Note: the PDK is modified. The flow below ran on ASAP7 with modified .lib files, in which the cells' delays, pin capacitances and power were randomly rescaled. The results are therefore not those of the original ASAP7. The other PDK files (.lef, .gds, wire RC) are unchanged.

[config.mk]
export PLATFORM = asap7
export DESIGN_NAME = tdp_port_arbiter_flat
export DESIGN_NICKNAME = d
export VERILOG_FILES = /design/src/rtl/tdp_port_arbiter_if.sv /design/src/rtl/tdp_port_arbiter.sv /design/src/flat_wrapper.sv
export SDC_FILE = /design/constraint.sdc
export NUM_CORES = 1
export LEC_CHECK = 0
export BUFFER_PORTS_ARGS = -buffer_cell BUFx2_ASAP7_75t_R
export CORE_MARGIN = 1
export CORE_UTILIZATION = 37
export CORNER = WC
export CTS_CLUSTER_DIAMETER = 10
export CTS_CLUSTER_SIZE = 16
export DETAILED_ROUTE_END_ITERATION = 10
export GPL_TIMING_DRIVEN = 0
export PLACE_DENSITY_LB_ADDON = 0.25
export SETUP_SLACK_MARGIN = 5.0
export SYNTH_ARGS = -nofsm -noshare
export SYNTH_HDL_FRONTEND = slang
export SYNTH_SLANG_ARGS = --single-unit
export WC_NLDM_LIB_FILES = /design/modified/asap7sc7p5t_AO_RVT_SS_nldm_211120.lib /design/modified/asap7sc7p5t_INVBUF_RVT_SS_nldm_220122.lib /design/modified/asap7sc7p5t_OA_RVT_SS_nldm_211120.lib /design/modified/asap7sc7p5t_SIMPLE_RVT_SS_nldm_211120.lib /design/modified/asap7sc7p5t_SEQ_RVT_SS_nldm_220123.lib
[constraint.sdc]
# times in ps, capacitances in fF
create_clock -name clk -period 319 [get_ports clk]
set_input_delay 63.8 -clock clk [delete_from_list [all_inputs] [get_ports clk]]
set_output_delay 63.8 -clock clk [all_outputs]
set_load 2 [all_outputs]
[src/rtl/tdp_port_arbiter_if.sv]
// ----------------------------------------------------------------------------
// tdp_port_arbiter_if
//   Requester-side bundle for the dual-port arbiter: one valid/ready request
//   channel plus read-return channel for each of the logical ports A and B.
//
//   Per port x in {a, b}:
//     x_valid  requester -> arbiter  request valid
//     x_ready  arbiter -> requester  request accepted this cycle
//     x_we     requester -> arbiter  1 = write, 0 = read
//     x_addr   requester -> arbiter  request address
//     x_wdata  requester -> arbiter  write data
//     x_be     requester -> arbiter  byte-lane write enables
//     x_rvalid arbiter -> requester  x_rdata is fresh this cycle
//     x_rdata  arbiter -> requester  read data (held between reads)
//
//   Modports: master = requester side, slave = arbiter side.
// ----------------------------------------------------------------------------
interface tdp_port_arbiter_if #(
  parameter int ADDR_WIDTH = 10,
  parameter int DATA_WIDTH = 36,
  parameter int BYTEWIDTH  = 9
);
  localparam int BE_W = DATA_WIDTH / BYTEWIDTH;

  logic                  a_valid;
  logic                  a_ready;
  logic                  a_we;
  logic [ADDR_WIDTH-1:0] a_addr;
  logic [DATA_WIDTH-1:0] a_wdata;
  logic [BE_W-1:0]       a_be;
  logic                  a_rvalid;
  logic [DATA_WIDTH-1:0] a_rdata;

  logic                  b_valid;
  logic                  b_ready;
  logic                  b_we;
  logic [ADDR_WIDTH-1:0] b_addr;
  logic [DATA_WIDTH-1:0] b_wdata;
  logic [BE_W-1:0]       b_be;
  logic                  b_rvalid;
  logic [DATA_WIDTH-1:0] b_rdata;

  modport master (
    output a_valid, a_we, a_addr, a_wdata, a_be,
    input  a_ready, a_rvalid, a_rdata,
    output b_valid, b_we, b_addr, b_wdata, b_be,
    input  b_ready, b_rvalid, b_rdata
  );

  modport slave (
    input  a_valid, a_we, a_addr, a_wdata, a_be,
    output a_ready, a_rvalid, a_rdata,
    input  b_valid, b_we, b_addr, b_wdata, b_be,
    output b_ready, b_rvalid, b_rdata
  );
endinterface

[src/rtl/tdp_port_arbiter.sv]
// ----------------------------------------------------------------------------
// tdp_port_arbiter
//   Request-side front end for a split true-dual-port BRAM. Requests on
//   logical ports A and B pass combinationally to RAM ports A and B. When
//   both ports hit the same address and at least one of them writes, only
//   one port is granted; the grant alternates between collisions so neither
//   side starves. Read data returns one cycle after issue and is held
//   stable until the next read on that port.
//
// Ports:
//   clk, rst_n        clock, asynchronous active-low reset
//   req               tdp_port_arbiter_if.slave, requester channels A and B
//   ram_x_re/we       RAM port x read / write enable (x in a, b)
//   ram_x_addr/wd/be  RAM port x address, write data, byte enables
//   ram_x_rd          RAM port x read data, valid 1 cycle after ram_x_re
//   conflict          pulse: a collision was arbitrated this cycle
//   conflict_cnt      saturating collision count (TDP_ARB_STATS_EN only)
//
// Optional feature macro: TDP_ARB_STATS_EN adds the conflict_cnt output.
// ----------------------------------------------------------------------------
module tdp_port_arbiter #(
  parameter int ADDR_WIDTH = 10,
  parameter int DATA_WIDTH = 36,
  parameter int BYTEWIDTH  = 9
) (
  input  logic                              clk,
  input  logic                              rst_n,
  tdp_port_arbiter_if.slave                 req,

  output logic                              ram_a_re,
  output logic                              ram_a_we,
  output logic [ADDR_WIDTH-1:0]             ram_a_addr,
  output logic [DATA_WIDTH-1:0]             ram_a_wd,
  output logic [DATA_WIDTH/BYTEWIDTH-1:0]   ram_a_be,
  input  logic [DATA_WIDTH-1:0]             ram_a_rd,

  output logic                              ram_b_re,
  output logic                              ram_b_we,
  output logic [ADDR_WIDTH-1:0]             ram_b_addr,
  output logic [DATA_WIDTH-1:0]             ram_b_wd,
  output logic [DATA_WIDTH/BYTEWIDTH-1:0]   ram_b_be,
  input  logic [DATA_WIDTH-1:0]             ram_b_rd,

`ifdef TDP_ARB_STATS_EN
  output logic [15:0]                       conflict_cnt,
`endif
  output logic                              conflict
);

  if (DATA_WIDTH % BYTEWIDTH != 0) begin : g_bad_width
    $error("DATA_WIDTH must be a multiple of BYTEWIDTH");
  end

  // Which port took the most recent collision; the other one takes the next.
  typedef enum logic {
    WIN_A = 1'b0,
    WIN_B = 1'b1
  } win_e;

  win_e                  last_win;
  logic                  collide;
  logic                  a_grant;
  logic                  b_grant;
  logic                  rv_a;
  logic                  rv_b;
  logic [DATA_WIDTH-1:0] hold_a;
  logic [DATA_WIDTH-1:0] hold_b;

  // --------------------------------------------------------------------------
  // Arbitration and issue (combinational)
  // --------------------------------------------------------------------------
  always_comb begin
    // NOTE: every always_comb output gets a default first so no path can
    // leave it unassigned and infer a latch.
    collide  = 1'b0;
    a_grant  = 1'b0;
    b_grant  = 1'b0;

    collide = req.a_valid & req.b_valid & (req.a_addr == req.b_addr)
            & (req.a_we | req.b_we);

    // Without a collision both sides are ready; with one, only the port
    // that did not win last time. Everything is gated off while in reset.
    a_grant = rst_n & (~collide | (last_win == WIN_B));
    b_grant = rst_n & (~collide | (last_win == WIN_A));
  end

  assign req.a_ready = a_grant;
  assign req.b_ready = b_grant;
  assign conflict    = rst_n & collide;

  assign ram_a_we    = req.a_valid & a_grant &  req.a_we;
  assign ram_a_re    = req.a_valid & a_grant & ~req.a_we;
  assign ram_b_we    = req.b_valid & b_grant &  req.b_we;
  assign ram_b_re    = req.b_valid & b_grant & ~req.b_we;

  // Address, data and lanes are don't-care unless an enable is set, so they
  // go straight through; a write with no lanes enabled is still issued.
  assign ram_a_addr  = req.a_addr;
  assign ram_a_wd    = req.a_wdata;
  assign ram_a_be    = req.a_be;
  assign ram_b_addr  = req.b_addr;
  assign ram_b_wd    = req.b_wdata;
  assign ram_b_be    = req.b_be;

  // --------------------------------------------------------------------------
  // State: grant history and read-return tracking
  // --------------------------------------------------------------------------
  // NOTE: sequential state uses non-blocking assignments so every register
  // samples the pre-edge values regardless of statement order.
  always_ff @(posedge clk or negedge rst_n) begin
    if (!rst_n) begin
      last_win <= WIN_B;             // A wins the first collision
      rv_a     <= 1'b0;
      rv_b     <= 1'b0;
      hold_a   <= '0;
      hold_b   <= '0;
    end else begin
      if (collide) begin
        last_win <= (last_win == WIN_B) ? WIN_A : WIN_B;
      end
      rv_a <= ram_a_re;
      rv_b <= ram_b_re;
      // Capture the RAM output in the cycle it is valid so it can be
      // replayed while no new read is returning.
      if (rv_a) hold_a <= ram_a_rd;
      if (rv_b) hold_b <= ram_b_rd;
    end
  end

  assign req.a_rvalid = rv_a;
  assign req.b_rvalid = rv_b;
  assign req.a_rdata  = rv_a ? ram_a_rd : hold_a;
  assign req.b_rdata  = rv_b ? ram_b_rd : hold_b;

`ifdef TDP_ARB_STATS_EN
  // --------------------------------------------------------------------------
  // Saturating collision counter
  // --------------------------------------------------------------------------
  always_ff @(posedge clk or negedge rst_n) begin
    if (!rst_n) begin
      conflict_cnt <= '0;
    end else if (collide && (conflict_cnt != 16'hFFFF)) begin
      conflict_cnt <= conflict_cnt + 16'd1;
    end
  end
`endif

endmodule

[src/flat_wrapper.sv]
// flat-port wrapper written by rule: the top's interface ports become plain ports
module tdp_port_arbiter_flat 
#(
  parameter int ADDR_WIDTH = 10,
  parameter int DATA_WIDTH = 36,
  parameter int BYTEWIDTH  = 9
)
  (clk, rst_n, ram_a_re, ram_a_we, ram_a_addr, ram_a_wd, ram_a_be, ram_a_rd, ram_b_re, ram_b_we, ram_b_addr, ram_b_wd, ram_b_be, ram_b_rd, conflict, req_a_valid, req_a_we, req_a_addr, req_a_wdata, req_a_be, req_a_ready, req_a_rvalid, req_a_rdata, req_b_valid, req_b_we, req_b_addr, req_b_wdata, req_b_be, req_b_ready, req_b_rvalid, req_b_rdata);
  tdp_port_arbiter_if #(.ADDR_WIDTH(ADDR_WIDTH), .DATA_WIDTH(DATA_WIDTH), .BYTEWIDTH(BYTEWIDTH)) req_i ();
  input  logic clk;
  input  logic rst_n;
  output logic ram_a_re;
  output logic ram_a_we;
  output logic [ADDR_WIDTH-1:0] ram_a_addr;
  output logic [DATA_WIDTH-1:0] ram_a_wd;
  output logic [DATA_WIDTH/BYTEWIDTH-1:0] ram_a_be;
  input  logic [DATA_WIDTH-1:0] ram_a_rd;
  output logic ram_b_re;
  output logic ram_b_we;
  output logic [ADDR_WIDTH-1:0] ram_b_addr;
  output logic [DATA_WIDTH-1:0] ram_b_wd;
  output logic [DATA_WIDTH/BYTEWIDTH-1:0] ram_b_be;
  input  logic [DATA_WIDTH-1:0] ram_b_rd;
  output logic conflict;
  input wire logic [$bits(req_i.a_valid)-1:0] req_a_valid;
  input wire logic [$bits(req_i.a_we)-1:0] req_a_we;
  input wire logic [$bits(req_i.a_addr)-1:0] req_a_addr;
  input wire logic [$bits(req_i.a_wdata)-1:0] req_a_wdata;
  input wire logic [$bits(req_i.a_be)-1:0] req_a_be;
  output wire logic [$bits(req_i.a_ready)-1:0] req_a_ready;
  output wire logic [$bits(req_i.a_rvalid)-1:0] req_a_rvalid;
  output wire logic [$bits(req_i.a_rdata)-1:0] req_a_rdata;
  input wire logic [$bits(req_i.b_valid)-1:0] req_b_valid;
  input wire logic [$bits(req_i.b_we)-1:0] req_b_we;
  input wire logic [$bits(req_i.b_addr)-1:0] req_b_addr;
  input wire logic [$bits(req_i.b_wdata)-1:0] req_b_wdata;
  input wire logic [$bits(req_i.b_be)-1:0] req_b_be;
  output wire logic [$bits(req_i.b_ready)-1:0] req_b_ready;
  output wire logic [$bits(req_i.b_rvalid)-1:0] req_b_rvalid;
  output wire logic [$bits(req_i.b_rdata)-1:0] req_b_rdata;
  assign req_i.a_valid = req_a_valid;
  assign req_i.a_we = req_a_we;
  assign req_i.a_addr = req_a_addr;
  assign req_i.a_wdata = req_a_wdata;
  assign req_i.a_be = req_a_be;
  assign req_a_ready = req_i.a_ready;
  assign req_a_rvalid = req_i.a_rvalid;
  assign req_a_rdata = req_i.a_rdata;
  assign req_i.b_valid = req_b_valid;
  assign req_i.b_we = req_b_we;
  assign req_i.b_addr = req_b_addr;
  assign req_i.b_wdata = req_b_wdata;
  assign req_i.b_be = req_b_be;
  assign req_b_ready = req_i.b_ready;
  assign req_b_rvalid = req_i.b_rvalid;
  assign req_b_rdata = req_i.b_rdata;
  tdp_port_arbiter #(.ADDR_WIDTH(ADDR_WIDTH), .DATA_WIDTH(DATA_WIDTH), .BYTEWIDTH(BYTEWIDTH)) u_core (.clk(clk), .rst_n(rst_n), .req(req_i), .ram_a_re(ram_a_re), .ram_a_we(ram_a_we), .ram_a_addr(ram_a_addr), .ram_a_wd(ram_a_wd), .ram_a_be(ram_a_be), .ram_a_rd(ram_a_rd), .ram_b_re(ram_b_re), .ram_b_we(ram_b_we), .ram_b_addr(ram_b_addr), .ram_b_wd(ram_b_wd), .ram_b_be(ram_b_be), .ram_b_rd(ram_b_rd), .conflict(conflict));
endmodule
[asap7_excerpts/config.mk]
# Excerpt of asap7/config.mk
# The design's config.mk overrides what is set with ?=.
export DONT_USE_CELLS          = *x1p*_ASAP7* *xp*_ASAP7*
export DONT_USE_CELLS          += SDF* ICG*
export IO_PLACER_H             ?= M4
export IO_PLACER_V             ?= M5
export MIN_ROUTING_LAYER       ?= M2
export MIN_CLK_ROUTING_LAYER   ?= M4
export MAX_ROUTING_LAYER       ?= M7
[asap7_excerpts/tech.lef]
# Excerpt of asap7/lef/asap7_tech_1x_201209.lef
LAYER M1
  TYPE ROUTING ;
  DIRECTION VERTICAL ;
  PITCH 0.036 ;
  WIDTH 0.018 ;
END M1
LAYER M2
  TYPE ROUTING ;
  DIRECTION HORIZONTAL ;
  WIDTH 0.018 ;
  PITCH 0.045 0.036 ;
END M2
LAYER M3
  TYPE ROUTING ;
  DIRECTION VERTICAL ;
  PITCH 0.036 ;
  WIDTH 0.018 ;
END M3
LAYER M4
  TYPE ROUTING ;
  DIRECTION HORIZONTAL ;
  PITCH 0.048 ;
  WIDTH 0.024 ;
END M4
LAYER M5
  TYPE ROUTING ;
  DIRECTION VERTICAL ;
  PITCH 0.048 ;
  WIDTH 0.024 ;
END M5
LAYER M6
  TYPE ROUTING ;
  DIRECTION HORIZONTAL ;
  PITCH 0.064 ;
  WIDTH 0.032 ;
END M6
LAYER M7
  TYPE ROUTING ;
  DIRECTION VERTICAL ;
  PITCH 0.064 ;
  WIDTH 0.032 ;
  TYPE ROUTING ;
  DIRECTION VERTICAL ;
END M7
# Excerpt of asap7/lef/asap7sc7p5t_28_R_1x_220121a.lef
SITE asap7sc7p5t
  CLASS CORE ;
  SIZE 0.054 BY 0.270 ;
END asap7sc7p5t
[asap7_excerpts/setRC.tcl]
# Excerpt of asap7/setRC.tcl
# Resistance in kohm and capacitance in fF, per um of wire. Final timing uses extracted values instead.
set_layer_rc -layer M2 -resistance 4.62311E-02 -capacitance 1.84542E-01
set_layer_rc -layer M3 -resistance 3.63251E-02 -capacitance 1.53955E-01
set_layer_rc -layer M4 -resistance 2.03083E-02 -capacitance 1.89434E-01
set_layer_rc -layer M5 -resistance 1.93005E-02 -capacitance 1.71593E-01
set_layer_rc -layer M6 -resistance 1.18619E-02 -capacitance 1.76146E-01
set_layer_rc -layer M7 -resistance 1.25311E-02 -capacitance 1.47030E-01
set_wire_rc -signal -resistance 3.23151E-02 -capacitance 1.73323E-01
set_wire_rc -clock -resistance 5.13971E-02 -capacitance 1.44549E-01
[asap7_excerpts/modified/cells.lib]
/* modified .lib: these are not the original PDK's values */
/* An excerpt, not the whole library; the values are the modified ones that the flow read. It holds,
   for a selection of cell families, the type with the most instances after synthesis of run 1. It
   also covers part of the worst setup path after synthesis of run 1. Delay tables are given for
   some arcs of that path, cut to the rows and columns near its slews and loads. Where several
   tables fit an arc's edges, the slowest sets its delay; tables that set no delay on this path are
   left out. Further tables are examples, with their first few index points only. All files have the
   units and conditions of the first. Everything else is left out. */
/* /design/modified/asap7sc7p5t_INVBUF_RVT_SS_nldm_220122.lib (modified) */
library (asap7sc7p5t_INVBUF_RVT_SS_nldm_211120) {
  delay_model : table_lookup;
  capacitive_load_unit (1,ff);
  leakage_power_unit : "1pW";
  time_unit : "1ps";
  voltage_unit : "1V";
  nom_voltage : 0.63;
  lu_table_template (delay_template_7x7_x1) {
    variable_1 : input_net_transition;
    variable_2 : total_output_net_capacitance;
  }
  power_lut_template (power_template_7x7_x1) {
    variable_1 : input_transition_time;
    variable_2 : total_output_net_capacitance;
  }
  cell (BUFx2_ASAP7_75t_R) {
    area : 0.0729;
    leakage_power () {
      value : 1659.59;
    }
    pin (Y) {
      direction : output;
      function : "A";
      internal_power () {
        related_pin : "A";
        rise_power (power_template_7x7_x1) {
          index_1 ("5, 10");
          index_2 ("1.44, 2.88");
          values ( \
            "0.153366, 0.160352", \
            "0.151246, 0.157997" \
          );
        }
      }
    }
    pin (A) {
      direction : input;
      capacitance : 0.41533;
    }
  }
  cell (BUFx6f_ASAP7_75t_R) {
    area : 0.1458;
    pin (Y) {
      direction : output;
      function : "A";
      timing () {
        related_pin : "A";
        timing_sense : positive_unate;
        timing_type : combinational;
        cell_fall (delay_template_7x7_x1) {
          index_1 ("10, 20, 40");
          index_2 ("2.88, 5.76");
          values ( \
            "27.3511, 30.9345", \
            "31.1129, 34.7679", \
            "38.5439, 42.2239" \
          );
        }
      }
    }
    pin (A) {
      direction : input;
      capacitance : 0.917777;
    }
  }
  cell (INVx1_ASAP7_75t_R) {
    area : 0.04374;
    leakage_power () {
      value : 346.507;
    }
    pin (Y) {
      direction : output;
      function : "!A";
      timing () {
        related_pin : "A";
        timing_sense : negative_unate;
        timing_type : combinational;
        cell_rise (delay_template_7x7_x1) {
          index_1 ("5, 10");
          index_2 ("0.72, 1.44, 2.88");
          values ( \
            "9.43923, 13.8921, 22.6848", \
            "11.1202, 15.6038, 24.4065" \
          );
        }
      }
    }
    pin (A) {
      direction : input;
      capacitance : 0.457225;
    }
  }
}
/* /design/modified/asap7sc7p5t_OA_RVT_SS_nldm_211120.lib (modified) */
library (asap7sc7p5t_OA_RVT_SS_nldm_211120) {
  lu_table_template (delay_template_7x7_x1) {
    variable_1 : input_net_transition;
    variable_2 : total_output_net_capacitance;
  }
  power_lut_template (power_template_7x7_x1) {
    variable_1 : input_transition_time;
    variable_2 : total_output_net_capacitance;
  }
  cell (OA211x2_ASAP7_75t_R) {
    area : 0.11664;
    pin (Y) {
      direction : output;
      function : "(A1 * B * C) + (A2 * B * C)";
      timing () {
        related_pin : "A2";
        timing_sense : positive_unate;
        timing_type : combinational;
        cell_fall (delay_template_7x7_x1) {
          index_1 ("10, 20, 40, 80");
          index_2 ("1.44, 2.88");
          values ( \
            "47.0061, 52.7549", \
            "49.3056, 55.0408", \
            "54.7547, 60.4894", \
            "66.3122, 72.0326" \
          );
        }
      }
    }
    pin (A1) {
      direction : input;
      capacitance : 0.38464;
    }
    pin (A2) {
      direction : input;
      capacitance : 0.409193;
    }
    pin (B) {
      direction : input;
      capacitance : 0.310201;
    }
    pin (C) {
      direction : input;
      capacitance : 0.318883;
    }
  }
  cell (OA21x2_ASAP7_75t_R) {
    area : 0.10206;
    leakage_power () {
      value : 1247.84;
    }
    pin (Y) {
      direction : output;
      function : "(A1 * B) + (A2 * B)";
      internal_power () {
        related_pin : "B";
        when : "(!A1 * A2)";
        rise_power (power_template_7x7_x1) {
          index_1 ("5, 10, 20");
          index_2 ("1.44, 2.88");
          values ( \
            "0.125265, 0.130768", \
            "0.123512, 0.128821", \
            "0.120552, 0.12536" \
          );
        }
      }
    }
    pin (A1) {
      direction : input;
      capacitance : 0.436054;
    }
    pin (A2) {
      direction : input;
      capacitance : 0.461485;
    }
    pin (B) {
      direction : input;
      capacitance : 0.451867;
    }
  }
}
/* /design/modified/asap7sc7p5t_SIMPLE_RVT_SS_nldm_211120.lib (modified) */
library (asap7sc7p5t_SIMPLE_RVT_SS_nldm_211120) {
  lu_table_template (delay_template_7x7_x1) {
    variable_1 : input_net_transition;
    variable_2 : total_output_net_capacitance;
  }
  cell (AND2x2_ASAP7_75t_R) {
    area : 0.08748;
    leakage_power () {
      value : 1355.08;
    }
    pin (Y) {
      direction : output;
      function : "(A * B)";
    }
    pin (A) {
      direction : input;
      capacitance : 0.434071;
    }
    pin (B) {
      direction : input;
      capacitance : 0.475676;
    }
  }
  cell (AND4x2_ASAP7_75t_R) {
    area : 0.11664;
    pin (Y) {
      direction : output;
      function : "(A * B * C * D)";
      timing () {
        related_pin : "D";
        timing_sense : positive_unate;
        timing_type : combinational;
        cell_rise (delay_template_7x7_x1) {
          index_1 ("10, 20, 40");
          index_2 ("1.44, 2.88, 5.76, 11.52");
          values ( \
            "66.7344, 75.9885, 91.0565, 116.831", \
            "69.146, 78.3885, 93.493, 119.254", \
            "73.3975, 82.6591, 97.7165, 123.484" \
          );
        }
      }
    }
    pin (A) {
      direction : input;
      capacitance : 0.53536;
    }
    pin (B) {
      direction : input;
      capacitance : 0.494841;
    }
    pin (C) {
      direction : input;
      capacitance : 0.491321;
    }
    pin (D) {
      direction : input;
      capacitance : 0.508463;
    }
  }
  cell (NAND2x1_ASAP7_75t_R) {
    area : 0.08748;
    leakage_power () {
      value : 683.333;
    }
    pin (Y) {
      direction : output;
      function : "(!A) + (!B)";
    }
    pin (A) {
      direction : input;
      capacitance : 0.924899;
    }
    pin (B) {
      direction : input;
      capacitance : 0.924444;
    }
  }
  cell (NAND3x2_ASAP7_75t_R) {
    area : 0.2916;
    pin (Y) {
      direction : output;
      function : "(!A) + (!B) + (!C)";
      timing () {
        related_pin : "B";
        timing_sense : negative_unate;
        timing_type : combinational;
        cell_fall (delay_template_7x7_x1) {
          index_1 ("40, 80, 160");
          index_2 ("1.44, 2.88, 5.76");
          values ( \
            "21.5178, 25.8831, 33.5308", \
            "26.6634, 32.2719, 41.8165", \
            "31.9065, 39.9341, 52.8063" \
          );
        }
      }
    }
    pin (A) {
      direction : input;
      capacitance : 2.46724;
    }
    pin (B) {
      direction : input;
      capacitance : 2.40927;
    }
    pin (C) {
      direction : input;
      capacitance : 2.20627;
    }
  }
  cell (TIEHIx1_ASAP7_75t_R) {
    area : 0.04374;
    leakage_power () {
      value : 0.835105;
    }
    pin (H) {
      direction : output;
      function : "1";
    }
  }
  cell (XNOR2x1_ASAP7_75t_R) {
    area : 0.17496;
    leakage_power () {
      value : 2825.09;
    }
    pin (Y) {
      direction : output;
      function : "(A * B) + (!A * !B)";
      timing () {
        related_pin : "B";
        timing_sense : positive_unate;
        timing_type : combinational;
        when : "A";
        cell_rise (delay_template_7x7_x1) {
          index_1 ("5, 10");
          index_2 ("0.72, 1.44");
          values ( \
            "27.562, 30.7718", \
            "28.8829, 32.0963" \
          );
        }
      }
    }
    pin (A) {
      direction : input;
      capacitance : 1.04482;
    }
    pin (B) {
      direction : input;
      capacitance : 1.05144;
    }
  }
}
/* /design/modified/asap7sc7p5t_SEQ_RVT_SS_nldm_220123.lib (modified) */
library (asap7sc7p5t_SEQ_RVT_SS_nldm_220123) {
  lu_table_template (delay_template_7x7) {
    variable_1 : input_net_transition;
    variable_2 : total_output_net_capacitance;
  }
  power_lut_template (passive_power_template_7x1) {
    variable_1 : input_transition_time;
  }
  cell (DFFASRHQNx1_ASAP7_75t_R) {
    area : 0.37908;
    leakage_power () {
      value : 2843.12;
    }
    pin (QN) {
      direction : output;
      function : "IQN";
      timing () {
        related_pin : "CLK";
        timing_sense : non_unate;
        timing_type : rising_edge;
        cell_rise (delay_template_7x7) {
          index_1 ("5, 10");
          index_2 ("0.72, 1.44, 2.88");
          values ( \
            "78.4275, 86.8836, 100.905", \
            "80.3432, 88.8145, 102.832" \
          );
        }
      }
    }
    pin (CLK) {
      direction : input;
      capacitance : 0.412283;
      internal_power () {
        when : "(!D * !RESETN * !SETN * !QN)";
        rise_power (passive_power_template_7x1) {
          index_1 ("5, 10");
          values ( \
            "0.203777, 0.202268" \
          );
        }
      }
    }
    pin (D) {
      direction : input;
      capacitance : 0.50142;
    }
    pin (RESETN) {
      direction : input;
      capacitance : 0.668824;
    }
    pin (SETN) {
      direction : input;
      capacitance : 0.975089;
    }
    ff (IQN,IQNN) {
      clear : "!SETN";
      clocked_on : "CLK";
      next_state : "!D";
      preset : "!RESETN";
    }
  }
}
(results with the modified .lib)
# Word-level counts from Yosys, hierarchy flattened
# Index checks and enable logic that the tools add are counted.
# op_classes
n_eq_ne,1
bitwise,19
n_mux,3
# ops
op,count
$mux W36,2
$and A1 B1 Y1,12
$eq A10 B10 Y1,1
$not A1 Y1,4
$or A1 B1 Y1,3
$mux W1,1
# totals
regBits,75
output_inout_bits,181

# Depth between registers and ports, before layout
# Gate-level depths: netlist of run 1.
# depth
word_depth,8
depth_mapped,5

# Worst setup path before layout of run 1
# No wires, ideal clock.
# synth_path
path_kind,in2out
startpoint,input req_b_addr[7]
endpoint,output ram_a_re
arrival_ps,276.1
required_ps,255.2
setup_slack_ps,-20.9
path_stages,5
cell_sequence,XNOR2x1 AND4x2 NAND3x2 OA211x2 BUFx6f
# synth_between
elab_chain_len,8
# synth_rtl
element,line_no,rtl
"start, declared",flat_wrapper.sv:35,input wire logic [$bits(req_i.b_addr)-1:0] req_b_addr;
$eq A10 B10 Y1,tdp_port_arbiter.sv:79,collide = req.a_valid & req.b_valid & (req.a_addr == req.b_addr)
$and A1 B1 Y1,tdp_port_arbiter.sv:79,
$and A1 B1 Y1,tdp_port_arbiter.sv:80,& (req.a_we | req.b_we);
$not A1 Y1,tdp_port_arbiter.sv:84,a_grant = rst_n & (~collide | (last_win == WIN_B));
$or A1 B1 Y1,tdp_port_arbiter.sv:84,
$and A1 B1 Y1,tdp_port_arbiter.sv:84,
$and A1 B1 Y1 (2 in a row),tdp_port_arbiter.sv:93,assign ram_a_re = req.a_valid & a_grant & ~req.a_we;
"end, declared",flat_wrapper.sv:12,output logic ram_a_re;
# No other way between the ends.

# Worst setup path in the final report of run 1
# layout_path
startpoint,"register u_core.rv_b, in the netlist u_core.req.b_rvalid"
endpoint,output req_b_rdata[5]
# layout_between
elab_chain_len,1
# layout_rtl
element,line_no,rtl
"start, declared",tdp_port_arbiter.sv:65,logic rv_b;
"start signal, assigned",tdp_port_arbiter.sv:123,rv_b <= ram_b_re;
$mux W36,n/a,
"end, declared",flat_wrapper.sv:40,output wire logic [$bits(req_i.b_rdata)-1:0] req_b_rdata;
# No other way between the ends.

# Cells and area after synthesis of run 1, for the excerpt's cell types
# synth_cell_usage
lib_cell,count,total_area_um2
BUFx2,116,8.456
DFFASRHQNx1,75,28.431
OA21x2,73,7.450
NAND2x1,72,6.299
XNOR2x1,7,1.225
OA211x2,5,0.583
INVx1,5,0.219
BUFx6f,4,0.583
AND2x2,4,0.350
AND4x2,3,0.350
NAND3x2,1,0.292
TIEHIx1,1,0.044
other types (3),6,0.860
all cells,372,55.142

# Slew, load and delay along the worst setup path after synthesis of run 1
# No wires, ideal clock.
# synth_path_start
path_kind,in2out
port_arrival_ps,63.8
# synth_arcs
lib_cell,arc,edge_in_out,in_slew_ps,load_cap_fF,cell_delay_ps,t_out_ps
XNOR2x1,B -> Y,rise -> rise,0.0,0.51,25.3,89.1
AND4x2,D -> Y,rise -> rise,18.9,2.90,78.2,167.3
NAND3x2,B -> Y,rise -> fall,46.2,3.14,27.6,194.9
OA211x2,A2 -> Y,fall -> fall,31.5,0.92,50.4,245.3
BUFx6f,A -> Y,fall -> fall,20.5,2.50,30.8,276.1
# synth_path_end
arrival_ps,276.1
required_ps,255.2
setup_slack_ps,-20.9

(results with the modified .lib)
==> impl_metrics.env, run 1 <==
export IMPL_cts_sinks=75
export IMPL_violations="setup timing"
export IMPL_path_cells="BUFx6f, BUFx6f, NAND2x1, OA21x2, BUFx2"
export IMPL_maxSlewHeadroom_pct=63.3
export IMPL_drt_iter0_drc=68
export IMPL_synthFlopType="DFFASRHQNx1"
export IMPL_synth_cell_types=15
export IMPL_tritoncts="done"
export IMPL_final_area_um2=95.4
export IMPL_chipWidth_um=14.2
export IMPL_cp_end_kind="output pin"
export IMPL_crit_top_cell="BUFx6f"
export IMPL_ios=359
export IMPL_timing_final_ws_setup_ps=-123
export IMPL_gp_congestion=0.597
export IMPL_rsz0062_at_grt="yes"
export IMPL_grt_max_degree=38
export IMPL_grt_ovfl_total=0
export IMPL_grt_util_all_layers_pct=9.84
export IMPL_final_hold_viol_count=0
export IMPL_postSynth_asyncResetShare_pct=100
export IMPL_syn_avg_cell_area_um2=0.148
export IMPL_dr_pass1_iters=4
export IMPL_yosysMostFrequentCell="BUFx2"
export IMPL_grt_pass1_wl_mm=2.50
export IMPL_ant_nets=0
export IMPL_cp_top_family="buffers and inverters"
export IMPL_post_route_min_period_ps=442
export IMPL_crit_arrival_ps=378
export IMPL_synth_area_top_cells="DFFASRHQNx1 52%, BUFx2 15%, OA21x2 14%"
export IMPL_nets=992
export IMPL_cellPowerDensity_nw_per_um2=6890
export IMPL_cts_buffer_depth=2
export IMPL_power_leakage_nw=850
export IMPL_cp_data_required_time_ps=255
export IMPL_pwr_share_seq_pct=37.4
export IMPL_yosysTopAreaCellShare_pct=51.6
export IMPL_synth_seq_cells=75
export IMPL_p_sw_share_pct=30.6
export IMPL_synth_cells=372
export IMPL_viasPerCell=5.65
export IMPL_power_frac_clock_pct=20.2
export IMPL_first_global_vias=5509
export IMPL_slowest_delay_ps=98
export IMPL_num_vias=5128
export IMPL_num_antenna_cells=0
export IMPL_die_y_um=14.2
export IMPL_worst_r2r_path_depth=4
export IMPL_htreeDepth=3
export IMPL_cp_num_buf_inv=3
export IMPL_start_kind="register"
export IMPL_yosysSeqAreaShare_pct=51.6
export IMPL_wl_per_cell_um=1.82
export IMPL_worst_setup_path_type="register to output pin"
export IMPL_intPower_uw=456
export IMPL_drive_gt1_share_pct=71.7
export IMPL_cts_buffers=9
export IMPL_crit_path_max_fanout=10
export IMPL_hp_class="input pin to async pin"
export IMPL_finalMaxSlewViolations=0
export IMPL_ir_drop_uv=2570
export IMPL_maxCapViolCount=0
export IMPL_core_um2=144
export IMPL_hold_ws_ps=7.82
export IMPL_cp_depth=5
export IMPL_place_area_um2=82.1
export IMPL_fmax_mhz=2260
export IMPL_area_growth_pct=73.0
export IMPL_num_fill_cells=651
export IMPL_stdcell_count=907
export IMPL_crit_slowest_cell="DFFASRHQNx1"
export IMPL_port_buffers=278
export IMPL_start_util_pct=38.2
export IMPL_place_inst=814
export IMPL_clk_pin_slew_worst_paths_ps=39
export IMPL_outcome="complete, but fails checks"
export IMPL_finalCritPeriodShare_pct=139
export IMPL_skew_ps=5.65
export IMPL_ys_warn_count=1
export IMPL_setup_viol=81
export IMPL_clk_latency_ps=96
export IMPL_pwr_share_comb_pct=42.4
export IMPL_ctsRootBufferMaster="BUFx4"
export IMPL_die_area_um2=202
export IMPL_row_count=44
export IMPL_p_total_uw=657
export IMPL_dpl_hpwl_mm=1.32
export IMPL_synth_top_area_cell="DFFASRHQNx1"
export IMPL_max_slew_worst_pin_slew_ps=118
export IMPL_drc=0
export IMPL_netlist_top_cells_count="116 x BUFx2, 75 x DFFASRHQNx1, 73 x OA21x2"
export IMPL_syn_cell_area_um2=55.1
export IMPL_p_switching_uw=201
export IMPL_wirelength_mm=1.65
-- worst paths after layout --
kind	end	from	slack [ps]
max	req_b_rdata[5]	u_core.req.b_rvalid	-123
min	u_core.hold_b[6]	rst_n	8
max reg2reg	u_core.hold_b[5]	u_core.req.b_rvalid	44
min reg2reg	u_core.hold_a[34]	u_core.hold_a[34]	82
max in group asynchronous	u_core.last_win	rst_n	238
min in group clk	u_core.hold_b[28]	ram_b_rd[28]	22
-- logic make-up (layout without fill, tap and decap cells) --
logic type / Yosys count / after routing / share of synthesized area (%)
AND/OR/NAND/NOR: 81 / 81 / 13.4
XOR/XNOR: 11 / 11 / 3.38
AO/OA/AOI/OAI: 79 / 79 / 14.8
flip-flops: 75 / 75 / 51.6
buffers and inverters: 125 / 498 / 16.8
other: 1 / 75 / 0.0793
-- state kept, by name (all words and copies together) (netlist names) --
name / cells
u_core.hold_a: 36
u_core.hold_b: 36
u_core.req.a_rvalid: 1
u_core.req.b_rvalid: 1
u_core.last_win: 1
-- final cells by class --
class / count / area [um2] / share of cell area [%]
tap: 88 / 2.57 / 2.69
tie: 75 / 3.28 / 3.44
multi-input combinational: 171 / 17.6 / 18.4
timing repair buffer: 361 / 32.0 / 33.6
clock buffer: 10 / 0.991 / 1.04
inverter: 5 / 0.248 / 0.260
clock inverter: 6 / 0.583 / 0.611
buffer: 116 / 9.71 / 10.2
sequential: 75 / 28.4 / 29.8
-- per-layer routing --
| layer | wire [um] | vias up | track usage, % |
|---|---|---|---|
| M1 | - | 1886 | - |
| M2 | 447 | 2534 | 16.3 |
| M3 | 762 | 497 | 19.5 |
| M4 | 258 | 211 | 6.70 |
| M5 | 185 | 0 | 6.27 |
| M6 | 0 | 0 | 0 |
| M7 | 0 | - | 0 |
-- through the flow --
stage          setup WS [ps]  util [%]  setup TNS (ps)
2_1_floorplan          -19.4         -           -76.2
3_3_place_gp            -282      56.4           -4433
3_5_place_dp           -92.8      56.9           -3088
4_1_cts                 -123      65.7           -8886
5_1_grt                 -136      66.1           -9954
6_report                -123      66.1           -8622
-- layout by cell type, fill, tap and decap left out, drive strengths merged --
cell | synthesis | final
AND3 | 1 | 1
TIEHI | 1 | 75
BUF | 120 | 487
NAND3 | 1 | 1
OAI21 | 1 | 1
OA211 | 5 | 5
INV | 5 | 11
NAND2 | 72 | 72
AND4 | 3 | 3
OA21 | 73 | 73
DFFASRHQN | 75 | 75
XNOR2 | 11 | 11
AND2 | 4 | 4
-- power groups by stage --
| stage | Clock [mW] | Sequential, mW | Combinational [mW] |
|---|---|---|---|
| after floorplan | 0 | 0.249 | 0.127 |
| after global placement | 0 | 0.251 | 0.220 |
| after detailed placement | 0 | 0.251 | 0.224 |
| after CTS | 0.136 | 0.246 | 0.278 |
| after global routing | 0.143 | 0.247 | 0.290 |
| final | 0.133 | 0.246 | 0.279 |
-- repair_timing --
item / CTS / global route
endpoints found under the setup margin: 81 / 81
hold buffers: 74 / 0
hold endpoints to repair: 89 / 0
cloned: 0 / 1
resized for setup: 172 / 11
pin swaps: 17 / 9
setup buffers: 6 / 0
-- worst reg2reg max path: cells and delay by family, from the launching register on --
| kind | cells | stage delay (ps) |
|---|---|---|
| flops | 1 | 98 |
| buf+inv | 2 | 85 |
| compound gates | 1 | 36 |
| simple gates | 1 | 30 |
(Power assumes the default switching activity.)
==> inputs of run 2 (changes only) <==
--- a/config.mk
+++ b/config.mk
@@ -15,5 +15,5 @@
 export GPL_TIMING_DRIVEN = 0
 export PLACE_DENSITY_LB_ADDON = 0.25
-export SETUP_SLACK_MARGIN = 5.0
+export SETUP_SLACK_MARGIN = 15.0
 export SYNTH_ARGS = -nofsm -noshare
 export SYNTH_HDL_FRONTEND = slang
==> constraint.sdc (replaced) <==
# times in ps, capacitances in fF
create_clock -name clk -period 319 [get_ports clk]
set_input_delay 15.95 -clock clk [delete_from_list [all_inputs] [get_ports clk]]
set_output_delay 15.95 -clock clk [all_outputs]
set_load 2 [all_outputs]
(results with the modified .lib)
==> run 2 against run 1 <==
Non-clock buffer count increased by 75. The run still ends with setup timing unresolved. Sequential share of layout area decreased by 0.99 points. Clock skew decreased by 0.35 ps. Highest routed layer unchanged. Setup slack improved by 54 ps. Final area increased by 3.4%. Maximum frequency increased by 14%. Register-to-register slack about the same. Critical path type unchanged. Critical path depth unchanged. Cell count increased by 7.9%. Combinational power increased by 3%. Global-route usage increased by 0.58 points. Largest cell class unchanged. Largest power group unchanged.
==> impl_metrics.env, run 2 (synthesis results as in run 1) <==
export IMPL_chipWidth_um=14.2
export IMPL_clk_latency_ps=93
export IMPL_hold_depth=4
export IMPL_multi_input_area_um2=17.5
export IMPL_skew_ps=5.30
export IMPL_maxCapViolCount=0
export IMPL_outcome="complete, but fails checks"
export IMPL_finalCritPeriodShare_pct=122
export IMPL_power_leakage_nw=866
export IMPL_drive_gt1_share_pct=74.0
export IMPL_crit_slowest_cell="DFFASRHQNx1"
export IMPL_cts_buffers=9
export IMPL_crit_top_cell="BUFx6f"
export IMPL_worst_r2r_path_depth=4
export IMPL_tritoncts="done"
export IMPL_core_um2=144
export IMPL_post_route_min_period_ps=388
export IMPL_fmax_mhz=2570
export IMPL_final_seq_area_um2=28.4
export IMPL_setup_viol=76
export IMPL_wirelength_mm=1.76
export IMPL_grt_ovfl_total=0
export IMPL_die_y_um=14.2
export IMPL_rsz0062_at_grt="yes"
export IMPL_timing_final_ws_setup_ps=-69.5
export IMPL_cp_data_required_time_ps=303
export IMPL_crit_arrival_ps=373
export IMPL_die_area_um2=202
export IMPL_ant_nets=0
export IMPL_startpoint="u_core.req.b_rvalid"
export IMPL_crit_path_max_fanout=10
export IMPL_clk_pin_slew_worst_paths_ps=38
export IMPL_largest_registers="u_core.hold_a x36, u_core.hold_b x36"
export IMPL_path_cells="BUFx6f, BUFx6f, NAND2x1, OA21x2, BUFx2"
export IMPL_num_vias=5475
export IMPL_port_buffers=278
export IMPL_row_count=44
export IMPL_num_fill_cells=656
export IMPL_stdcell_count=979
export IMPL_grt_pass1_wl_mm=2.68
export IMPL_cts_buffer_depth=2
export IMPL_grt_max_degree=41
export IMPL_start_kind="register"
export IMPL_hp_start="ram_a_rd[31]"
export IMPL_drt_iter0_drc=96
export IMPL_cts_sinks=75
export IMPL_max_slew_worst_pin_slew_ps=67.7
export IMPL_gp_congestion=0.615
export IMPL_mostFrequentLayoutCells="483 x BUFx2, 75 x DFFASRHQNx1, 75 x TIEHIx1"
export IMPL_maxSlewHeadroom_pct=78.8
export IMPL_wl_per_cell_um=1.80
export IMPL_dr_pass1_iters=3
export IMPL_r2r_end="u_core.hold_a[5]"
export IMPL_hp_class="input pin to register"
export IMPL_grt_util_all_layers_pct=10.4
export IMPL_violations="setup timing"
export IMPL_place_inst=814
export IMPL_num_antenna_cells=0
export IMPL_drc=0
export IMPL_ir_drop_uv=2840
export IMPL_area_growth_pct=79.0
export IMPL_cellPowerDensity_nw_per_um2=6630
export IMPL_final_common_cell="BUFx2"
export IMPL_htreeDepth=3
export IMPL_final_hold_viol_count=0
export IMPL_first_global_vias=5910
export IMPL_worst_setup_path_type="register to output pin"
export IMPL_nets=1067
export IMPL_start_util_pct=38.2
export IMPL_finalMaxSlewViolations=0
export IMPL_viasPerCell=5.59
export IMPL_cp_end_kind="output pin"
export IMPL_hold_ws_ps=6.49
export IMPL_dpl_hpwl_mm=1.36
export IMPL_r2r_start="u_core.req.a_rvalid"
export IMPL_slowest_delay_ps=97
export IMPL_ff2ff_setup_slack_ps=44
export IMPL_hold_end="u_core.hold_a[31]"
export IMPL_ios=359
export IMPL_ctsRootBufferMaster="BUFx4"
[run 2: worst max-delay path by stage]
stage                             endpoint  slack, ps  depth (start not counted)
after global routing        req_b_rdata[4]        -88                          5
after floorplan           u_core.hold_b[2]         15                          4
final                       req_b_rdata[4]        -69                          5
after CTS                   req_b_rdata[6]        -72                          5
after detailed placement    req_b_rdata[6]        -11                          5
after global placement            conflict       -185                          3
[run 2: metal layers]
layer | up-vias | wire length [um] | share of wire, % | global-route usage (%)
M6 | 0 | 0 | 0 | 0
M1 | 2034 | - | - | -
M5 | 0 | 202 | 11 | 6.84
M2 | 2724 | 473 | 27 | 16.8
M3 | 499 | 814 | 46 | 21.0
M4 | 218 | 270 | 15 | 6.86
M7 | - | 0 | 0 | 0
[run 2: through the flow]
step | area [um2] | setup WS [ps] | utilization, % | TNS [ps] | total power, mW
detailed placement | 81.9 | -10.9 | 56.7 | -288 | 0.474
finish | 98.7 | -69.5 | 68.4 | -4509 | 0.654
global placement | 81.2 | -185 | 56.3 | -1416 | 0.471
global route | 98.7 | -87.6 | 68.4 | -5904 | 0.676
CTS | 97.7 | -72.5 | 67.7 | -4843 | 0.650
floorplan | 58.4 | 14.7 | - | 0 | 0.376
[run 2: worst max-delay path: cells and delay by family (launching register included)]
kind / cells / cell delay [ps]
and+or+nand+nor: 1 / 26
buffers and inverters: 3 / 119
DFF: 1 / 97
AOI/OAI and AO/OA: 1 / 34
[run 2: area by class of cell]
cell class | instances | area share [%]
repair buffers | 436 | 36.2
flip-flops and latches | 75 | 28.8
plain buffers | 116 | 9.81
clock buffers | 10 | 1.05
tie cells | 75 | 3.32
well taps | 88 | 2.60
inverters | 5 | 0.251
multi-input cells | 171 | 17.7
clock inverters | 3 | 0.251
[run 2: what timing repair did]
| item | 4_1_cts | 5_1_grt |
|---|---|---|
| gates cloned | 1 | 1 |
| pin swaps | 2 | 3 |
| hold endpoints to repair | 147 | 1 |
| hold buffers | 148 | 1 |
| setup endpoints to repair | 139 | 81 |
| resized for setup | 124 | 15 |
| setup buffers | 2 | 3 |
[run 2: where the power goes]
part / internal [mW] / leakage [nW] / switching (mW)
combinational: 0.173 / 710 / 0.113
sequential: 0.230 / 140 / 0.0158
clock: 0.0538 / 16.6 / 0.0664
total: 0.457 / 866 / 0.196
